File: config.mk
export PLATFORM = asap7
export DESIGN_NAME = mbisr_mem_responder
export DESIGN_NICKNAME = d
export VERILOG_FILES = /design/src/rtl/mbisr_pkg.sv /design/src/rtl/mbisr_remap_cam.sv /design/src/rtl/mbisr_mem_responder.sv
export SDC_FILE = /design/constraint.sdc
export NUM_CORES = 1
export LEC_CHECK = 0
export BUFFER_PORTS_ARGS = -buffer_cell BUFx2_ASAP7_75t_R
export CORE_MARGIN = 1
export CORE_UTILIZATION = 50
export CORNER = BC
export CTS_CLUSTER_SIZE = 24
export DETAILED_ROUTE_END_ITERATION = 8
export GPL_TIMING_DRIVEN = 0
export PLACE_DENSITY = 0.69
export SLEW_MARGIN = 20
export SYNTH_ARGS = -nofsm -noshare
export SYNTH_HDL_FRONTEND = slang
export SYNTH_SLANG_ARGS = --single-unit
File: constraint.sdc
# times in ps, capacitances in fF
create_clock -name clk -period 290 [get_ports clk]
set_clock_uncertainty 5 [all_clocks]
set_input_delay 14.5 -clock clk [delete_from_list [all_inputs] [get_ports clk]]
set_output_delay 14.5 -clock clk [all_outputs]
set_load 0.5 [all_outputs]
File: src/rtl/mbisr_pkg.sv
// Shared types and defaults for the MBISR memory responder and its remap CAM.
// Remap entries are packed as {vld, addr}, with the valid flag just above the address field.
package mbisr_pkg;

  localparam int ADDR_W_DEF = 4;
  localparam int DATA_W_DEF = 8;
  localparam int SPARES_DEF = 2;

  typedef enum logic {
    S_IDLE  = 1'b0,
    S_ALLOC = 1'b1
  } state_t;

  // Bit position of the valid flag inside a {vld, addr} remap entry.
  function automatic int ent_vld_bit(input int addr_w);
    return addr_w;
  endfunction

endpackage

File: src/rtl/mbisr_remap_cam.sv
// Remap table: SPARES {vld, addr} entries with an access lookup, a repair lookup,
// a lowest-index free-entry encoder and an allocate port.
module mbisr_remap_cam
  import mbisr_pkg::*;
#(
  parameter int ADDR_W = ADDR_W_DEF,
  parameter int SPARES = SPARES_DEF,
  localparam int IDX_W = (SPARES > 1) ? $clog2(SPARES) : 1
) (
  input  logic              clk,
  input  logic              rst_n,
  input  logic [ADDR_W-1:0] lookup_addr,
  output logic              lookup_hit,
  output logic [IDX_W-1:0]  lookup_idx,
  input  logic [ADDR_W-1:0] alloc_addr,
  input  logic              alloc_en,
  output logic              alloc_hit,
  output logic              free_avail,
  output logic [IDX_W-1:0]  free_idx,
  output logic [2:0]        used_cnt
);

  localparam int VLD = ent_vld_bit(ADDR_W);

  logic [ADDR_W:0] ent [SPARES];

  always_comb begin
    lookup_hit = 1'b0;
    lookup_idx = '0;
    alloc_hit  = 1'b0;
    free_avail = 1'b0;
    free_idx   = '0;
    used_cnt   = '0;
    for (int i = 0; i < SPARES; i++) begin
      if (ent[i][VLD] && ent[i][ADDR_W-1:0] == lookup_addr) begin
        lookup_hit = 1'b1;
        lookup_idx = IDX_W'(i);
      end
      if (ent[i][VLD] && ent[i][ADDR_W-1:0] == alloc_addr) begin
        alloc_hit = 1'b1;
      end
      used_cnt = used_cnt + 3'(ent[i][VLD]);
    end
    // Scan downwards so the lowest free index is the one left standing.
    for (int i = SPARES - 1; i >= 0; i--) begin
      if (!ent[i][VLD]) begin
        free_avail = 1'b1;
        free_idx   = IDX_W'(i);
      end
    end
  end

  always_ff @(posedge clk or negedge rst_n) begin
    if (!rst_n) begin
      for (int i = 0; i < SPARES; i++) begin
        ent[i] <= '0;
      end
    end else if (alloc_en) begin
      ent[free_idx] <= {1'b1, alloc_addr};
    end
  end

endmodule

File: src/rtl/mbisr_mem_responder.sv
// Memory-side responder for the MBIST/MBISR engine: flop word array, spare words and repair FSM.
// Optional MBISR_FAULT_INJ_EN forces data bit 0 to 0 on main-array writes to FAULT_ADDR.
module mbisr_mem_responder
  import mbisr_pkg::*;
#(
  parameter int ADDR_W = ADDR_W_DEF,
  parameter int DATA_W = DATA_W_DEF,
  parameter int SPARES = SPARES_DEF
`ifdef MBISR_FAULT_INJ_EN
  ,
  parameter logic [ADDR_W-1:0] FAULT_ADDR = ADDR_W'(5)
`endif
) (
  input  logic              clk,
  input  logic              rst_n,
  input  logic              req_valid,
  input  logic              req_we,
  input  logic [ADDR_W-1:0] req_addr,
  input  logic [DATA_W-1:0] req_wdata,
  output logic              req_ready,
  output logic              rsp_valid,
  output logic [DATA_W-1:0] rsp_rdata,
  input  logic              rep_valid,
  input  logic [ADDR_W-1:0] rep_addr,
  output logic              rep_ack,
  output logic              rep_full,
  output logic [2:0]        rep_cnt,
  output state_t            dbg_state
);

  localparam int DEPTH = 2 ** ADDR_W;
  localparam int IDX_W = (SPARES > 1) ? $clog2(SPARES) : 1;

  // Handshake: a request transfers on a rising edge where req_valid && req_ready;
  // req_valid/req_addr/req_we/req_wdata must stay stable until then. A pending repair wins.
  state_t            state;
  logic [DATA_W-1:0] mem   [DEPTH];
  logic [DATA_W-1:0] spare [SPARES];
  logic [ADDR_W-1:0] rep_addr_q;
  logic              acc;
  logic              acc_hit;
  logic [IDX_W-1:0]  acc_idx;
  logic              alloc_hit;
  logic              alloc_en;
  logic              free_avail;
  logic [IDX_W-1:0]  free_idx;
  logic [DATA_W-1:0] wdata_main;

  assign req_ready = (state == S_IDLE) && !rep_valid;
  assign acc       = req_valid && req_ready;
  assign alloc_en  = (state == S_ALLOC) && !alloc_hit && free_avail;
  assign dbg_state = state;

`ifdef MBISR_FAULT_INJ_EN
  assign wdata_main = (req_addr == FAULT_ADDR) ? {req_wdata[DATA_W-1:1], 1'b0} : req_wdata;
`else
  assign wdata_main = req_wdata;
`endif

  mbisr_remap_cam #(
    .ADDR_W(ADDR_W),
    .SPARES(SPARES)
  ) u_cam (
    .clk        (clk),
    .rst_n      (rst_n),
    .lookup_addr(req_addr),
    .lookup_hit (acc_hit),
    .lookup_idx (acc_idx),
    .alloc_addr (rep_addr_q),
    .alloc_en   (alloc_en),
    .alloc_hit  (alloc_hit),
    .free_avail (free_avail),
    .free_idx   (free_idx),
    .used_cnt   (rep_cnt)
  );

  always_ff @(posedge clk or negedge rst_n) begin
    if (!rst_n) begin
      for (int i = 0; i < DEPTH; i++) mem[i] <= '0;
      for (int i = 0; i < SPARES; i++) spare[i] <= '0;
      rsp_valid  <= 1'b0;
      rsp_rdata  <= '0;
      rep_ack    <= 1'b0;
      rep_full   <= 1'b0;
      rep_addr_q <= '0;
      state      <= S_IDLE;
    end else begin
      rsp_valid <= acc && !req_we;
      rep_ack   <= 1'b0;
      if (acc) begin
        if (req_we) begin
          if (acc_hit) spare[acc_idx] <= req_wdata;
          else         mem[req_addr]  <= wdata_main;
        end else begin
          rsp_rdata <= acc_hit ? spare[acc_idx] : mem[req_addr];
        end
      end
      case (state)
        S_IDLE: begin
          if (rep_valid) begin
            rep_addr_q <= rep_addr;
            state      <= S_ALLOC;
          end
        end
        S_ALLOC: begin
          // Accesses are blocked here, so clearing the new spare cannot race a write.
          if (alloc_hit) begin
            rep_ack <= 1'b1;
          end else if (free_avail) begin
            spare[free_idx] <= '0;
            rep_ack         <= 1'b1;
          end else begin
            rep_full <= 1'b1;
          end
          state <= S_IDLE;
        end
        default: state <= S_IDLE;
      endcase
    end
  end

endmodule

File: asap7_excerpts/config.mk
# Excerpt of asap7/config.mk
# A value set with ?= is a default, which the design's own settings replace.
export DONT_USE_CELLS          = *x1p*_ASAP7* *xp*_ASAP7*
export DONT_USE_CELLS          += SDF* ICG*
export MIN_ROUTING_LAYER       ?= M2
export MIN_CLK_ROUTING_LAYER   ?= M4
export MAX_ROUTING_LAYER       ?= M7
File: asap7_excerpts/tech.lef
# Excerpt of asap7/lef/asap7_tech_1x_201209.lef
LAYER M1
  TYPE ROUTING ;
  DIRECTION VERTICAL ;
  PITCH 0.036 ;
  WIDTH 0.018 ;
END M1
LAYER M2
  TYPE ROUTING ;
  DIRECTION HORIZONTAL ;
  WIDTH 0.018 ;
  PITCH 0.045 0.036 ;
END M2
LAYER M3
  TYPE ROUTING ;
  DIRECTION VERTICAL ;
  PITCH 0.036 ;
  WIDTH 0.018 ;
END M3
LAYER M4
  TYPE ROUTING ;
  DIRECTION HORIZONTAL ;
  PITCH 0.048 ;
  WIDTH 0.024 ;
END M4
LAYER M5
  TYPE ROUTING ;
  DIRECTION VERTICAL ;
  PITCH 0.048 ;
  WIDTH 0.024 ;
END M5
LAYER M6
  TYPE ROUTING ;
  DIRECTION HORIZONTAL ;
  PITCH 0.064 ;
  WIDTH 0.032 ;
END M6
LAYER M7
  TYPE ROUTING ;
  DIRECTION VERTICAL ;
  PITCH 0.064 ;
  WIDTH 0.032 ;
  TYPE ROUTING ;
  DIRECTION VERTICAL ;
END M7
# Excerpt of asap7/lef/asap7sc7p5t_28_R_1x_220121a.lef
SITE asap7sc7p5t
  CLASS CORE ;
  SIZE 0.054 BY 0.270 ;
END asap7sc7p5t
File: asap7_excerpts/setRC.tcl
# Excerpt of asap7/setRC.tcl
# kohm/um and fF/um, for estimates until the routed wires are extracted.
set_layer_rc -layer M2 -resistance 4.62311E-02 -capacitance 1.84542E-01
set_layer_rc -layer M3 -resistance 3.63251E-02 -capacitance 1.53955E-01
set_layer_rc -layer M4 -resistance 2.03083E-02 -capacitance 1.89434E-01
set_layer_rc -layer M5 -resistance 1.93005E-02 -capacitance 1.71593E-01
set_layer_rc -layer M6 -resistance 1.18619E-02 -capacitance 1.76146E-01
set_layer_rc -layer M7 -resistance 1.25311E-02 -capacitance 1.47030E-01
set_wire_rc -signal -resistance 3.23151E-02 -capacitance 1.73323E-01
set_wire_rc -clock -resistance 5.13971E-02 -capacitance 1.44549E-01
File: asap7_excerpts/cells.lib
/* Excerpt of the cell library that the flow read, with its values unchanged. Cells: for some kinds
   of gate, the type with the most instances after synthesis of run 1. Some cells of the worst setup
   path after synthesis of run 1 are included. Some of that path's arcs have their delay table, with
   only the index points near the path's slews and loads. Of an arc's conditions, only those that
   set its delay on the path are kept. The other tables are samples, cut to their first index
   points. Units and nominal conditions, the same in each file, are given once. Everything else is
   left out. */
/* asap7/lib/NLDM/asap7sc7p5t_INVBUF_RVT_FF_nldm_220122.lib.gz */
library (asap7sc7p5t_INVBUF_RVT_FF_nldm_211120) {
  delay_model : table_lookup;
  capacitive_load_unit (1,ff);
  leakage_power_unit : "1pW";
  time_unit : "1ps";
  voltage_unit : "1V";
  input_threshold_pct_fall : 50;
  input_threshold_pct_rise : 50;
  nom_temperature : 0;
  nom_voltage : 0.77;
  output_threshold_pct_fall : 50;
  output_threshold_pct_rise : 50;
  slew_lower_threshold_pct_fall : 10;
  slew_lower_threshold_pct_rise : 10;
  slew_upper_threshold_pct_fall : 90;
  slew_upper_threshold_pct_rise : 90;
  operating_conditions (PVT_0P77V_0C) {
    process : 1;
    temperature : 0;
    voltage : 0.77;
  }
  lu_table_template (delay_template_7x7_x1) {
    variable_1 : input_net_transition;
    variable_2 : total_output_net_capacitance;
  }
  cell (BUFx3_ASAP7_75t_R) {
    area : 0.08748;
    pin (Y) {
      direction : output;
      function : "A";
      timing () {
        related_pin : "A";
        timing_sense : positive_unate;
        timing_type : combinational;
        cell_rise (delay_template_7x7_x1) {
          index_1 ("10, 20, 40, 80");
          index_2 ("2.88, 5.76, 11.52");
          values ( \
            "14.7776, 17.6644, 22.9715", \
            "17.495, 20.3944, 25.6585", \
            "21.1285, 24.0605, 29.4169", \
            "25.8579, 28.8689, 34.2457" \
          );
        }
      }
    }
    pin (A) {
      direction : input;
      capacitance : 0.693513;
    }
  }
  cell (INVx1_ASAP7_75t_R) {
    area : 0.04374;
    leakage_power () {
      value : 32.6162;
    }
    pin (Y) {
      direction : output;
      function : "!A";
    }
    pin (A) {
      direction : input;
      capacitance : 0.683716;
    }
  }
}
/* asap7/lib/NLDM/asap7sc7p5t_OA_RVT_FF_nldm_211120.lib.gz */
library (asap7sc7p5t_OA_RVT_FF_nldm_211120) {
  lu_table_template (delay_template_7x7_x1) {
    variable_1 : input_net_transition;
    variable_2 : total_output_net_capacitance;
  }
  cell (OA211x2_ASAP7_75t_R) {
    area : 0.11664;
    pin (Y) {
      direction : output;
      function : "(A1 * B * C) + (A2 * B * C)";
      timing () {
        related_pin : "C";
        timing_sense : positive_unate;
        timing_type : combinational;
        when : "(A1 * !A2 * B)";
        cell_rise (delay_template_7x7_x1) {
          index_1 ("5, 10, 20");
          index_2 ("1.44, 2.88");
          values ( \
            "20.1835, 23.0649", \
            "20.9652, 23.8461", \
            "22.3236, 25.1895" \
          );
        }
      }
    }
    pin (A1) {
      direction : input;
      capacitance : 0.541166;
    }
    pin (A2) {
      direction : input;
      capacitance : 0.570419;
    }
    pin (B) {
      direction : input;
      capacitance : 0.437017;
    }
    pin (C) {
      direction : input;
      capacitance : 0.447261;
    }
  }
}
/* asap7/lib/NLDM/asap7sc7p5t_SIMPLE_RVT_FF_nldm_211120.lib.gz */
library (asap7sc7p5t_SIMPLE_RVT_FF_nldm_250407) {
  lu_table_template (delay_template_7x7) {
    variable_1 : input_net_transition;
    variable_2 : total_output_net_capacitance;
  }
  power_lut_template (power_template_7x7) {
    variable_1 : input_transition_time;
    variable_2 : total_output_net_capacitance;
  }
  cell (NAND2x1_ASAP7_75t_R) {
    area : 0.08748;
    cell_leakage_power : 73.0228;
    leakage_power () {
      value : 73.0228;
    }
    pin (Y) {
      direction : output;
      function : "(!A) + (!B)";
      internal_power () {
        related_pin : "B";
        rise_power (power_template_7x7) {
          index_1 ("5, 10");
          index_2 ("0.72, 1.44, 2.88");
          values ( \
            "0.258992, 0.283162, 0.305277", \
            "0.236216, 0.257186, 0.281577" \
          );
        }
      }
    }
    pin (A) {
      direction : input;
      capacitance : 1.07898;
    }
    pin (B) {
      direction : input;
      capacitance : 1.08055;
    }
  }
  cell (NAND3x1_ASAP7_75t_R) {
    area : 0.16038;
    pin (Y) {
      direction : output;
      function : "(!A) + (!B) + (!C)";
      timing () {
        related_pin : "B";
        timing_sense : negative_unate;
        timing_type : combinational;
        cell_rise (delay_template_7x7) {
          index_1 ("5, 10, 20");
          index_2 ("0.72, 1.44, 2.88, 5.76");
          values ( \
            "9.29711, 11.3301, 15.2673, 22.9821", \
            "10.8462, 12.8956, 16.8746, 24.6439", \
            "13.9325, 16.2046, 20.2144, 28.0145" \
          );
        }
      }
    }
    pin (A) {
      direction : input;
      capacitance : 1.42068;
    }
    pin (B) {
      direction : input;
      capacitance : 1.38196;
    }
    pin (C) {
      direction : input;
      capacitance : 1.33341;
    }
  }
  cell (OR5x1_ASAP7_75t_R) {
    area : 0.11664;
    pin (Y) {
      direction : output;
      function : "(A) + (B) + (C) + (D) + (E)";
      timing () {
        related_pin : "E";
        timing_sense : positive_unate;
        timing_type : combinational;
        cell_fall (delay_template_7x7) {
          index_1 ("5, 10, 20");
          index_2 ("2.88, 5.76");
          values ( \
            "39.835, 48.3359", \
            "40.6736, 49.1681", \
            "42.1233, 50.6051" \
          );
        }
      }
    }
    pin (A) {
      direction : input;
      capacitance : 0.56734;
    }
    pin (B) {
      direction : input;
      capacitance : 0.522478;
    }
    pin (C) {
      direction : input;
      capacitance : 0.520474;
    }
    pin (D) {
      direction : input;
      capacitance : 0.52088;
    }
    pin (E) {
      direction : input;
      capacitance : 0.561649;
    }
  }
}
/* asap7/lib/NLDM/asap7sc7p5t_SEQ_RVT_FF_nldm_220123.lib */
library (asap7sc7p5t_SEQ_RVT_FF_nldm_220123) {
  lu_table_template (delay_template_7x7) {
    variable_1 : input_net_transition;
    variable_2 : total_output_net_capacitance;
  }
  power_lut_template (passive_power_template_7x1) {
    variable_1 : input_transition_time;
  }
  cell (DFFASRHQNx1_ASAP7_75t_R) {
    area : 0.37908;
    leakage_power () {
      value : 190.671;
    }
    pin (QN) {
      direction : output;
      function : "IQN";
      timing () {
        related_pin : "CLK";
        timing_sense : non_unate;
        timing_type : rising_edge;
        cell_rise (delay_template_7x7) {
          index_1 ("5, 10");
          index_2 ("2.88, 5.76, 11.52");
          values ( \
            "46.3054, 55.9834, 72.4464", \
            "47.8334, 57.5094, 74.0094" \
          );
        }
      }
    }
    pin (CLK) {
      direction : input;
      capacitance : 0.503152;
      internal_power () {
        when : "(!D * !RESETN * !SETN * !QN)";
        rise_power (passive_power_template_7x1) {
          index_1 ("5, 10");
          values ( \
            "0.3345, 0.32966" \
          );
        }
      }
    }
    pin (D) {
      direction : input;
      capacitance : 0.623429;
    }
    pin (RESETN) {
      direction : input;
      capacitance : 0.802909;
    }
    pin (SETN) {
      direction : input;
      capacitance : 1.16446;
    }
    ff (IQN,IQNN) {
      clear : "!SETN";
      clocked_on : "CLK";
      next_state : "!D";
      preset : "!RESETN";
    }
  }
}
Yosys cells after proc, flatten, opt, wreduce, memory -nomap -nowiden
Index checks and enable logic that the tools add are counted.
Widths: inputs -> output; s select.
{"block": "word_totals", "inputBits": 21, "register_bits": 170, "wordCells": 103, "out_inout_bits": 16}
{"block": "op_classes", "bitwise_logic": 10, "mux": 37, "magnitude_cmp": 6, "n_eq_ne": 4, "add_sub_neg": 1, "reduce_logical": 19}
{"operator": "$bwmux 128", "count": 1}
{"operator": "$mux 16", "count": 6}
{"operator": "$mux 8", "count": 9}
{"operator": "$bmux 8 s4", "count": 1}
{"operator": "$demux 8 s4", "count": 1}
{"operator": "$and 16x16->16", "count": 1}
{"operator": "$bwmux 16", "count": 1}
{"operator": "$demux 8 s1", "count": 2}
{"operator": "$eq 4x4->1", "count": 4}
{"operator": "$not 16->16", "count": 1}
{"operator": "$logic_and 1x1->1", "count": 12}
{"operator": "$mux 1", "count": 12}
{"operator": "$bwmux 10", "count": 1}
{"operator": "$reduce_and 3->1", "count": 2}
{"operator": "$demux 5 s1", "count": 1}
{"operator": "$ge 5x5->1 const B", "count": 1}
{"operator": "$lt 5x1->1 const B", "count": 1}
{"operator": "$mux 5", "count": 1}
{"operator": "$not 1->1", "count": 5}
{"operator": "$not 4->5", "count": 1}
{"operator": "$ge 2x2->1 const B", "count": 2}
{"operator": "$lt 2x1->1 const B", "count": 2}
{"operator": "$not 1->2", "count": 2}
{"operator": "$reduce_and 2->1", "count": 2}
{"operator": "3 further kinds", "count": 5}

Depth between registers and ports, before layout
Gate-level depths: netlist of run 1.
{"block": "logic_depth", "word_depth": 16, "depth_mapped": 9, "ltp_nobuf": 6}

By module
From an unflattened synthesis of run 1, not the netlist that was laid out.
{"block": "unflattened", "cells_unflattened": 918, "area_unflattened_um2": 133.946}
{"mod": "mbisr_mem_responder", "cells_per_inst": 845, "seq_area_each_um2": 60.653, "instances": 1, "area_each_um2": 123.434}
{"mod": "mbisr_remap_cam", "cells_per_inst": 73, "seq_area_each_um2": 3.791, "instances": 1, "area_each_um2": 10.512}

Worst setup path before layout of run 1
No wires, ideal clock.
{"block": "synth_timing", "kind": "reg-to-reg", "from": "reg rep_addr_q[1]", "to": "reg spare[5] in the netlist's numbering", "required_time_ps": 270.2, "path_buffers": 1, "setup_time_ps": 14.8, "arrival_time_ps": 210.4, "stages_incl_launch_ff": 7, "synth_period_minus_slack_ps": 230.2, "path_slack_ps": 59.8, "path_cell_list": "DFFASRHQNx1 > XOR2x2 > OR5x1 > OA31x2 > NAND3x1 > BUFx3 > OA211x2"}
{"block": "synth_via", "elab_chain_len": 6, "elab_cells_between_ends": 8, "classes_between": "eq/ne: 2; mux: 4; reduce/logical: 2"}
{"item": "start: declaration", "line_no": "mbisr_mem_responder.sv:39", "source": "logic [ADDR_W-1:0] rep_addr_q;"}
{"item": "start signal: assignment", "line_no": "mbisr_mem_responder.sv:101", "source": "rep_addr_q <= rep_addr;"}
{"item": "$eq 4x4->1", "line_no": "mbisr_remap_cam.sv:39", "source": "if (ent[i][VLD] && ent[i][ADDR_W-1:0] == alloc_addr) begin"}
{"item": "$logic_and 1x1->1", "line_no": "mbisr_remap_cam.sv:39"}
{"item": "$mux 1", "line_no": "mbisr_remap_cam.sv:39"}
{"item": "$mux 1 *", "line_no": "mbisr_remap_cam.sv:39"}
{"item": "$mux 16 *", "line_no": "mbisr_mem_responder.sv:107", "source": "if (alloc_hit) begin"}
{"item": "$mux 16 *", "line_no": "mbisr_mem_responder.sv:98", "source": "case (state)"}
{"item": "end signal: indexed assignment", "line_no": "mbisr_mem_responder.sv:92", "source": "if (acc_hit) spare[acc_idx] <= req_wdata;"}
{"item": "end: declaration", "line_no": "mbisr_mem_responder.sv:38", "source": "logic [DATA_W-1:0] spare [SPARES];"}
Every way passes the cells marked *; elsewhere a longest branch is shown, timed or not.
A chain may end at the register's enable or synchronous reset.

Worst setup path in the final report of run 1
{"block": "layout_timing", "from": "reg rep_addr_q[1]", "to": "reg spare[7] in the netlist's numbering"}
Same word-level chain as after synthesis.

Cells and area after synthesis of run 1, for the excerpt's cell types
{"cell_type": "DFFASRHQNx1", "count": 170, "area_um2": 64.444}
{"cell_type": "NAND2x1", "count": 157, "area_um2": 13.734}
{"cell_type": "INVx1", "count": 101, "area_um2": 4.418}
{"cell_type": "OA211x2", "count": 80, "area_um2": 9.331}
{"cell_type": "OR5x1", "count": 18, "area_um2": 2.100}
{"cell_type": "BUFx3", "count": 14, "area_um2": 1.225}
{"cell_type": "NAND3x1", "count": 2, "area_um2": 0.321}
{"cell_type": "types not in the excerpt (28)", "count": 384, "area_um2": 40.664}
{"cell_type": "all cells", "count": 926, "area_um2": 136.236}

Slew, load and delay along the worst setup path after synthesis of run 1
No wires, ideal clock.
{"block": "synth_launch", "kind": "reg-to-reg", "launch_clk_at_ps": 0.0}
{"cell_type": "DFFASRHQNx1", "arc": "CLK to QN", "edge_in_out": "rise to rise", "input_slew_ps": 0.0, "fanout": 6, "output_load_fF": 5.04, "cell_delay_ps": 52.0}
{"cell_type": "XOR2x2", "arc": "B to Y", "edge_in_out": "rise to fall", "input_slew_ps": 39.7, "fanout": 1, "output_load_fF": 0.56, "cell_delay_ps": 24.6}
{"cell_type": "OR5x1", "arc": "E to Y", "edge_in_out": "fall to fall", "input_slew_ps": 7.0, "fanout": 4, "output_load_fF": 3.08, "cell_delay_ps": 40.8}
{"cell_type": "OA31x2", "arc": "B1 to Y", "edge_in_out": "fall to fall", "input_slew_ps": 23.6, "fanout": 7, "output_load_fF": 5.41, "cell_delay_ps": 32.2}
{"cell_type": "NAND3x1", "arc": "B to Y", "edge_in_out": "fall to rise", "input_slew_ps": 19.5, "fanout": 4, "output_load_fF": 2.04, "cell_delay_ps": 17.7}
{"cell_type": "BUFx3", "arc": "A to Y", "edge_in_out": "rise to rise", "input_slew_ps": 22.7, "fanout": 10, "output_load_fF": 7.67, "cell_delay_ps": 22.6}
{"cell_type": "OA211x2", "arc": "C to Y", "edge_in_out": "rise to rise", "input_slew_ps": 18.7, "fanout": 1, "output_load_fF": 0.62, "cell_delay_ps": 20.5}
{"block": "synth_path_end", "arrival_time_ps": 210.4, "required_time_ps": 270.2, "path_slack_ps": 59.8}

==> results of run 1 <==
metal layers:
layer  up-vias  GRT usage (%)
M7           -              0
M1        3431              -
M4          71          2.796
M3         724          23.13
M5           2          2.160
M6           0              0
M2        5490          29.40
stage by stage:
stage               cell area (um2)  std cells  worst slack (ps)  util (%)
finish                        157.6       1314             31.37     59.08
global route                  157.6       1314             28.49     59.08
CTS                           157.6       1314             33.73     59.08
detailed placement            149.6       1242             40.91     56.08
global placement              148.9       1240             42.58     55.83
floorplan                     143.6       1095             59.83         -
cell families after synthesis:
kind of cell | count (synthesis)
AOI/OAI and AO/OA | 275
xor gates and xnor gates | 17
buffers and inverters | 190
DFF | 170
other | 2
and+or+nand+nor | 272
cells in the final DEF (no fill, tap or decap), types with 5 or more instances in the layout:
cell	n
NAND2x1	157
BUFx2	103
BUFx3	14
BUFx10	16
AOI21x1	14
TIEHIx1	170
OA33x2	16
DFFASRHQNx1	170
INVx1	101
BUFx6f	21
OR5x1	18
AO21x1	84
AND4x1	6
OA211x2	80
BUFx12f	10
OAI21x1	8
OR3x1	8
OR2x2	5
NOR2x1	64
OA21x2	69
INVx5	5
XOR2x2	9
final cells by class:
cell class              count  share of cell area, %
clock buffers              20                  2.544
plain buffers              85                  6.290
inverters                 105                  2.951
tie cells                 171                  4.745
clock inverters            11                 0.6290
well taps                 120                  2.220
repair buffers             68                  3.487
flip-flops and latches    170                  40.88
multi-input cells         564                  36.25
power groups by stage:
stage | clock, uW | combinational [uW] | sequential, uW
after floorplan | 0 | 536 | 1040
after global placement | 0 | 637 | 1070
after detailed placement | 0 | 647 | 1060
after CTS | 776 | 663 | 1040
after global routing | 801 | 694 | 1050
final | 774 | 667 | 1040
worst paths after layout:
path                               start      endpoint  slack (ps)  cells past startpoint
setup / recovery           rep_addr_q[1]      spare[7]          31                      6
hold / removal              req_wdata[0]        mem[0]         0.9                      4
hold reg to reg                 rep_full      rep_full          42                      2
min in group asynchronous          rst_n       mem[39]           8                      6
setup reg to reg           rep_addr_q[1]      spare[7]          31                      6
max in group asynchronous          rst_n  rsp_rdata[5]         208                      5
worst reg2reg max path, stage delays in order, from the launching register on:
cell and delay (ps):
DFFASRHQNx1 61, XOR2x2 27, OR5x1 43, OA31x2 36, NAND3x1 22, BUFx3 25, OA211x2 24
sequential cells by signal, indices dropped and copies added (netlist names):
| signal | cells |
|---|---|
| rep_ack | 1 |
| mem | 128 |
| u_cam.ent | 10 |
| rep_full | 1 |
| spare | 16 |
| rep_addr_q | 4 |
| rsp_valid | 1 |
| dbg_state | 1 |
| rsp_rdata | 8 |
==> impl_metrics.toml, run 1 <==
[routing]
remaining_drc_errors = 0
top_layer_used = "M6"
m2_length_um = 1198
wl_per_cell_um = 2.513
ant_nets = 0
dr.pass1.iters = 4
drt_iter0_markers = 297
vias_per_cell = 7.396
vias = 9718
m4WireLength_um = 408
routed_wl_um = 3302
wl_m3_um = 1620

[synthesis]
ys_async_sr_fraction_pct = 100.0
yosys-top-cells-count = "DFFASRHQNx1, NAND2x1, INVx1"
synth_ff_type = "DFFASRHQNx1"
syn_inst = 926
syn-cell-area_um2 = 136.2
synth.most_common_cell = "DFFASRHQNx1"
postSynthAreaPerCell_um2 = 0.1471
synth-seq-area-share_pct = 47.30
synth_top_area_share_pct = 47.30
synthTopCellsByArea = "DFFASRHQNx1, NAND2x1, OA211x2"
yosys.area_share.adder_pct = 0
yosys.area.top_type = "DFFASRHQNx1"
ys_ff_latch = 170
synth_cell_types = 35
synth_xor_area_share_pct = 2.044
synth_compound_area_share_pct = 21.51
synth_warnings = 1
yosys.area_share.simple_pct = 18.39
synth_comb_area_leader = "compound AO/OA/AOI/OAI gates"

[worst_setup_path]
path_class = "reg -> reg"
cp-start-kind = "flip-flop"
cp_slowest_cell = "DFFASRHQNx1"
end_kind = "flip-flop"
path_max_fanout = 10
critPathBufInv = 1
crit_arrival_ps = 302
path_cells = "XOR2x2, OR5x1, OA31x2, NAND3x1, BUFx3, OA211x2"
crit_path_max_incr_delay_ps = 61
cp_top_family = "simple AND/OR/NAND/NOR gates"
timing.critical_path.required_ps = 334

[sta]
fin_crit_ps = 258.6
relSlewSlack_pct = 43.30
timing.hold.ws_ps = 0.9368
rsz0062_at_grt = "false"
report.final.slew_viol_count = 0
finalCritPeriodShare_pct = 89.18
setup_violations = 0
hold_viol_final = 0
fmax_ghz = 3.867
setup_tns_ps = 0
worstMarginPinSlew_ps = 181.4

[clocking]
clock_latency_ps = 65
cts.repair.resized = 0
cts_hold_buf = 41
cts_root_buffer = "BUFx4"
clkTransAtPathRegs_ps = 18
cts_setup_buffers = 0
cts_tree = "built"
htreeDepth = 4
clock_path_buffers = 2
cts_sinks = 170
cts-buffers-inserted = 17

[place]
dp_hpwl_um = 2280
numPortBuffers = 25
routabilityCongestion = 0.6065

[final_layout]
finish.net_count = 1203
regArea_um2 = 64.44
n_fill_cell = 1466
layout-drive-gt1-share_pct = 31.74
antenna_cells = 0
multi_input_area_um2 = 57.14
syn_to_final_growth_pct = 15.70

[global_route]
track_usage_pct = 11.70
grt_pass1_vias = 8326
grt.overflow.total = 0
grt_pass1_wl_um = 4879
grt_max_degree = 64

[power_and_ir_drop]
power_uw = 2483
seq_power_share_pct = 42.0
swShare_pct = 31.99
leakage_uw = 0.08780
p_switching_uw = 794.5
ir_worst_vdd_mv = 6.239
cellPowerDensity_nw_per_um2 = 15760
power_frac_comb_pct = 26.8
p_int_uw = 1689
clkPwrFrac_pct = 31.2

[floorplanning]
die_w_um = 18.51
io_pins = 37
core_um2 = 266.8
start_util_pct = 51.06
rows = 60
dieArea_um2 = 342.5
dieHeight_um = 18.51

[worst_hold_path]
worstHoldPathType = "in -> reg"

[job]
cap_violations = 0

[status]
outcome = "complete, no violations"
Power figures use the tool's default switching activity.
==> inputs of run 2 (changes only) <==
- PLACE_DENSITY: 0.69 -> 0.71
- clock period: 290 -> 225 ps (I/O delays scaled with it)
==> impl_metrics.toml, run 2 (synthesis results as in run 1) <==
[status]
outcome = "finished with violations"
violations = "setup timing"

[worst_hold_path]
worstHoldPathType = "in -> reg"
hold_depth = 4

[floorplanning]
io_pins = 37
start_util_pct = 51.06
dieHeight_um = 18.51
dieArea_um2 = 342.5
die_w_um = 18.51
rows = 60
core_um2 = 266.8

[sta]
finalCritPeriodShare_pct = 105.6
timing.hold.ws_ps = 0.4660
report.final.slew_viol_count = 0
hold_viol_final = 0
setup_violations = 129
rsz0062_at_grt = "true"
relSlewSlack_pct = 45.00
fmax_ghz = 4.208
fin_crit_ps = 237.7
fin_ws_ps = -12.67
worstMarginPinSlew_ps = 176.0
setup_tns_ps = -790.4

[worst_setup_path]
cp-start-kind = "flip-flop"
r2r_cells = 9
path_class = "reg -> reg"
timing.critical_path.required_ps = 270
path_max_fanout = 6
end_kind = "flip-flop"
crit_arrival_ps = 283

[routing]
wl_m3_um = 1713
m4WireLength_um = 586
ant_nets = 0
dr.pass1.iters = 5
vias_per_cell = 7.353
m2_length_um = 1180
remaining_drc_errors = 0
drt_iter0_markers = 378
wl_per_cell_um = 2.530
routed_wl_um = 3588
vias = 10426

[place]
numPortBuffers = 25
place_area_um2 = 149.6
routabilityCongestion = 0.6347
dp_hpwl_um = 2290
pre_cts_ws_ps = -20.56

[final_layout]
final_cell_mix = "DFFASRHQNx1, TIEHIx1, NAND2x1, BUFx2, INVx1"
layout-drive-gt1-share_pct = 43.91
syn_to_final_growth_pct = 30.85
largestRegisters = "mem (128), spare (16), u_cam.ent (10)"
antenna_cells = 0
finish.net_count = 1306
fin_area_um2 = 178.3
largest_register_ffs = 128
max_flop_register = "mem"

[clocking]
cts_root_buffer = "BUFx4"
cts_sinks = 170
cts_tree = "built"
clock_path_buffers = 2
clkTransAtPathRegs_ps = 19
cts-buffers-inserted = 17
clock_latency_ps = 67
htreeDepth = 4

[global_route]
grt_max_degree = 76
grt.overflow.total = 0
grt_pass1_vias = 8864
track_usage_pct = 12.51
grt_pass1_wl_um = 5217

[power_and_ir_drop]
ir_worst_vdd_mv = 8.109
leakage_uw = 0.1197
cellPowerDensity_nw_per_um2 = 19040

[job]
cap_violations = 0
==> run 2: changes by cell type in the layout (fill, tap and decap cells not counted), sizes merged <==
cell,before,now
AND5,2,3
BUF,173,273
INV,116,114
CKINVDC,0,5
==> run 2: worst paths after layout <==
kind | startpoint | endpoint | slack [ps]
setup / recovery | dbg_state | mem[15] | -13
hold / removal | req_wdata[1] | mem[113] | 0.5
setup reg to reg | dbg_state | mem[15] | -13
hold reg to reg | mem[24] | mem[24] | 43
max in group asynchronous | rst_n | mem[120] | 110
min in group asynchronous | rst_n | mem[76] | 4
==> run 2: cell type report <==
class                   count  area (um2)
fillers                  1296       88.54
flip-flops and latches    170       64.44
multi-input cells         565       62.42
repair buffers            174       18.98
plain buffers              81       10.79
tie cells                 171       7.480
inverters                 105       4.724
clock buffers              18       3.543
well taps                 120       3.499
clock inverters            14       2.391
==> run 2: critical path: stages (launching register included) <==
cell	delay [ps]
DFFASRHQNx1	44
BUFx6f	15
INVx3	5
OR4x2	37
BUFx3	20
OR5x1	35
BUFx6f	18
BUFx6f	15
NOR2x1	7
AO21x1	15
==> run 2: through the flow <==
stage / total power, uW / util (%) / std cells
2_1_floorplan: 2035 / - / 1095
3_3_place_gp: 2196 / 55.83 / 1240
3_5_place_dp: 2198 / 56.08 / 1242
4_1_cts: 3314 / 64.66 / 1398
5_1_grt: 3468 / 66.81 / 1418
6_report: 3394 / 66.81 / 1418
==> run 2: repair_timing <==
action                                 4_1_cts  5_1_grt
gates cloned                                 9        2
pin swaps                                   27       25
hold buffers                                44        1
setup endpoints to repair                  149      159
endpoints found under the hold margin      221        1
setup buffers                               73       19
resized for setup                           93       65
==> run 2: where the power goes <==
| part | total (uW) | switching (uW) | leakage, uW | internal [uW] |
|---|---|---|---|---|
| combinational | 1070 | 484 | 0.0956 | 586 |
| sequential | 1340 | 155 | 0.0197 | 1190 |
| clock | 982 | 496 | 0.00441 | 485 |
| total | 3390 | 1140 | 0.120 | 2260 |
==> run 2: metal layers <==
metal / track usage [%] / up-vias / part of all wire (%)
M7: 0 / - / 0
M6: 0 / 0 / 0.14
M5: 2.735 / 4 / 2.8
M4: 4.637 / 100 / 16
M3: 23.83 / 915 / 48
M2: 30.65 / 5766 / 33
M1: - / 3641 / -
==> inputs of run 3 (changes only) <==
- SKIP_CTS_REPAIR_TIMING: default -> 1
==> impl_metrics.toml, run 3 (synthesis results as in run 1) <==
[status]
outcome = "finished with violations"
violations = "hold timing, setup timing"

[sta]
hold_viol_final = 1
timing.hold.ws_ps = -0.2717
fin_crit_ps = 246.1
fin_ws_ps = -21.12
finalCritPeriodShare_pct = 109.4
fmax_ghz = 4.063
worstMarginPinSlew_ps = 172.4
rsz0062_at_grt = "true"
relSlewSlack_pct = 46.13
report.final.slew_viol_count = 0
setup_violations = 127

[clocking]
htreeDepth = 4
cts_tree = "built"
clock_latency_ps = 65
cts_root_buffer = "BUFx4"
clock_path_buffers = 2
clkTransAtPathRegs_ps = 16
cts-buffers-inserted = 17
cts_sinks = 170

[final_layout]
largest_register_ffs = 128
final_cell_mix = "DFFASRHQNx1, TIEHIx1, NAND2x1, BUFx2, INVx1"
syn_to_final_growth_pct = 28.52
antenna_cells = 0
fin_area_um2 = 175.1
finish.net_count = 1304
largestRegisters = "mem (128), spare (16), u_cam.ent (10)"
final_core_util_pct = 65.62
layout-drive-gt1-share_pct = 40.97
max_flop_register = "mem"

[floorplanning]
rows = 60
dieHeight_um = 18.51
core_um2 = 266.8
dieArea_um2 = 342.5
io_pins = 37
die_w_um = 18.51
start_util_pct = 51.06

[routing]
ant_nets = 0
vias_per_cell = 7.258
wl_m3_um = 1669
m2_length_um = 1182
remaining_drc_errors = 0
vias = 10278
drt_iter0_markers = 320
dr.pass1.iters = 4
m4WireLength_um = 552
routed_wl_um = 3492
wl_per_cell_um = 2.466

[place]
numPortBuffers = 25
place_area_um2 = 149.6
dp_hpwl_um = 2290
pre_cts_ws_ps = -20.56
routabilityCongestion = 0.6347

[power_and_ir_drop]
cellPowerDensity_nw_per_um2 = 19190
ir_worst_vdd_mv = 9.092
power_uw = 3359
leakage_uw = 0.1161

[worst_setup_path]
timing.critical_path.required_ps = 268
crit_arrival_ps = 289
path_max_fanout = 8
path_class = "reg -> reg"
cp-start-kind = "flip-flop"
end_kind = "flip-flop"

[global_route]
track_usage_pct = 11.25
grt_pass1_vias = 8018
grt_pass1_wl_um = 4725
grt_max_degree = 76
grt.overflow.total = 0

[worst_hold_path]
worstHoldPathType = "in -> reg"

[job]
cap_violations = 0
[run 3: cell types whose count changed in the layout (fill, tap and decap cells not counted), moves of 6 or more]
| cell | previous run | this run |
|---|---|---|
| NAND2x2 | 49 | 35 |
| BUFx12f | 24 | 18 |
| NAND2x1 | 109 | 123 |
| BUFx6f | 70 | 77 |
| NOR2x1 | 29 | 50 |
| NOR2x2 | 35 | 14 |
[run 3: worst paths after layout]
| check | slack [ps] | cells past startpoint | start | to |
|---|---|---|---|---|
| worst min-delay path | -0.3 | 4 | req_wdata[0] | mem[0] |
| worst max-delay path | -21 | 9 | dbg_state | mem[86] |
| max in group asynchronous | 106 | 6 | rst_n | mem[105] |
| worst max register to register | -21 | 9 | dbg_state | mem[86] |
| min in group asynchronous | 4 | 6 | rst_n | mem[77] |
| worst min register to register | 43 | 2 | mem[24] | mem[24] |
[run 3: worst max-delay path: stages (launching register included)]
cell	delay, ps
DFFASRHQNx1	43
BUFx6f	16
INVx4	5
OR4x2	41
BUFx6f	19
OR5x1	36
BUFx6f	19
BUFx12f	15
NAND2x2	6
OA21x2	16
[run 3: layout make-up]
| type | instances | area, um2 |
|---|---|---|
| Tap cell | 120 | 3.499 |
| Sequential cell | 170 | 64.44 |
| Clock buffer | 18 | 3.543 |
| Buffer | 82 | 10.85 |
| Fill cell | 1364 | 91.72 |
| Tie cell | 171 | 7.480 |
| Multi-Input combinational cell | 564 | 60.08 |
| Inverter | 105 | 4.680 |
| Clock inverter | 14 | 2.391 |
| Timing Repair Buffer | 172 | 18.12 |
[run 3: metrics by stage]
step                      TNS (ps)  cells
after floorplan             -17.93   1095
after global placement       -1576   1240
after detailed placement    -787.9   1242
after CTS                    -1386   1274
after global routing         -1999   1416
final                        -1629   1416
[run 3: layer usage]
metal | global-route usage [%] | up-vias | share of wire, %
M1 | - | 3634 | -
M2 | 29.09 | 5723 | 34
M3 | 20.70 | 838 | 48
M4 | 3.614 | 79 | 16
M5 | 2.347 | 2 | 2.5
M6 | 0 | 2 | 0
M7 | 0 | - | 0.057
[run 3: power breakdown]
group          switching [uW]  internal [uW]  leakage, uW
clock                     496            485      0.00441
sequential                158           1190       0.0197
combinational             455            579       0.0920
total                    1110           2250        0.116
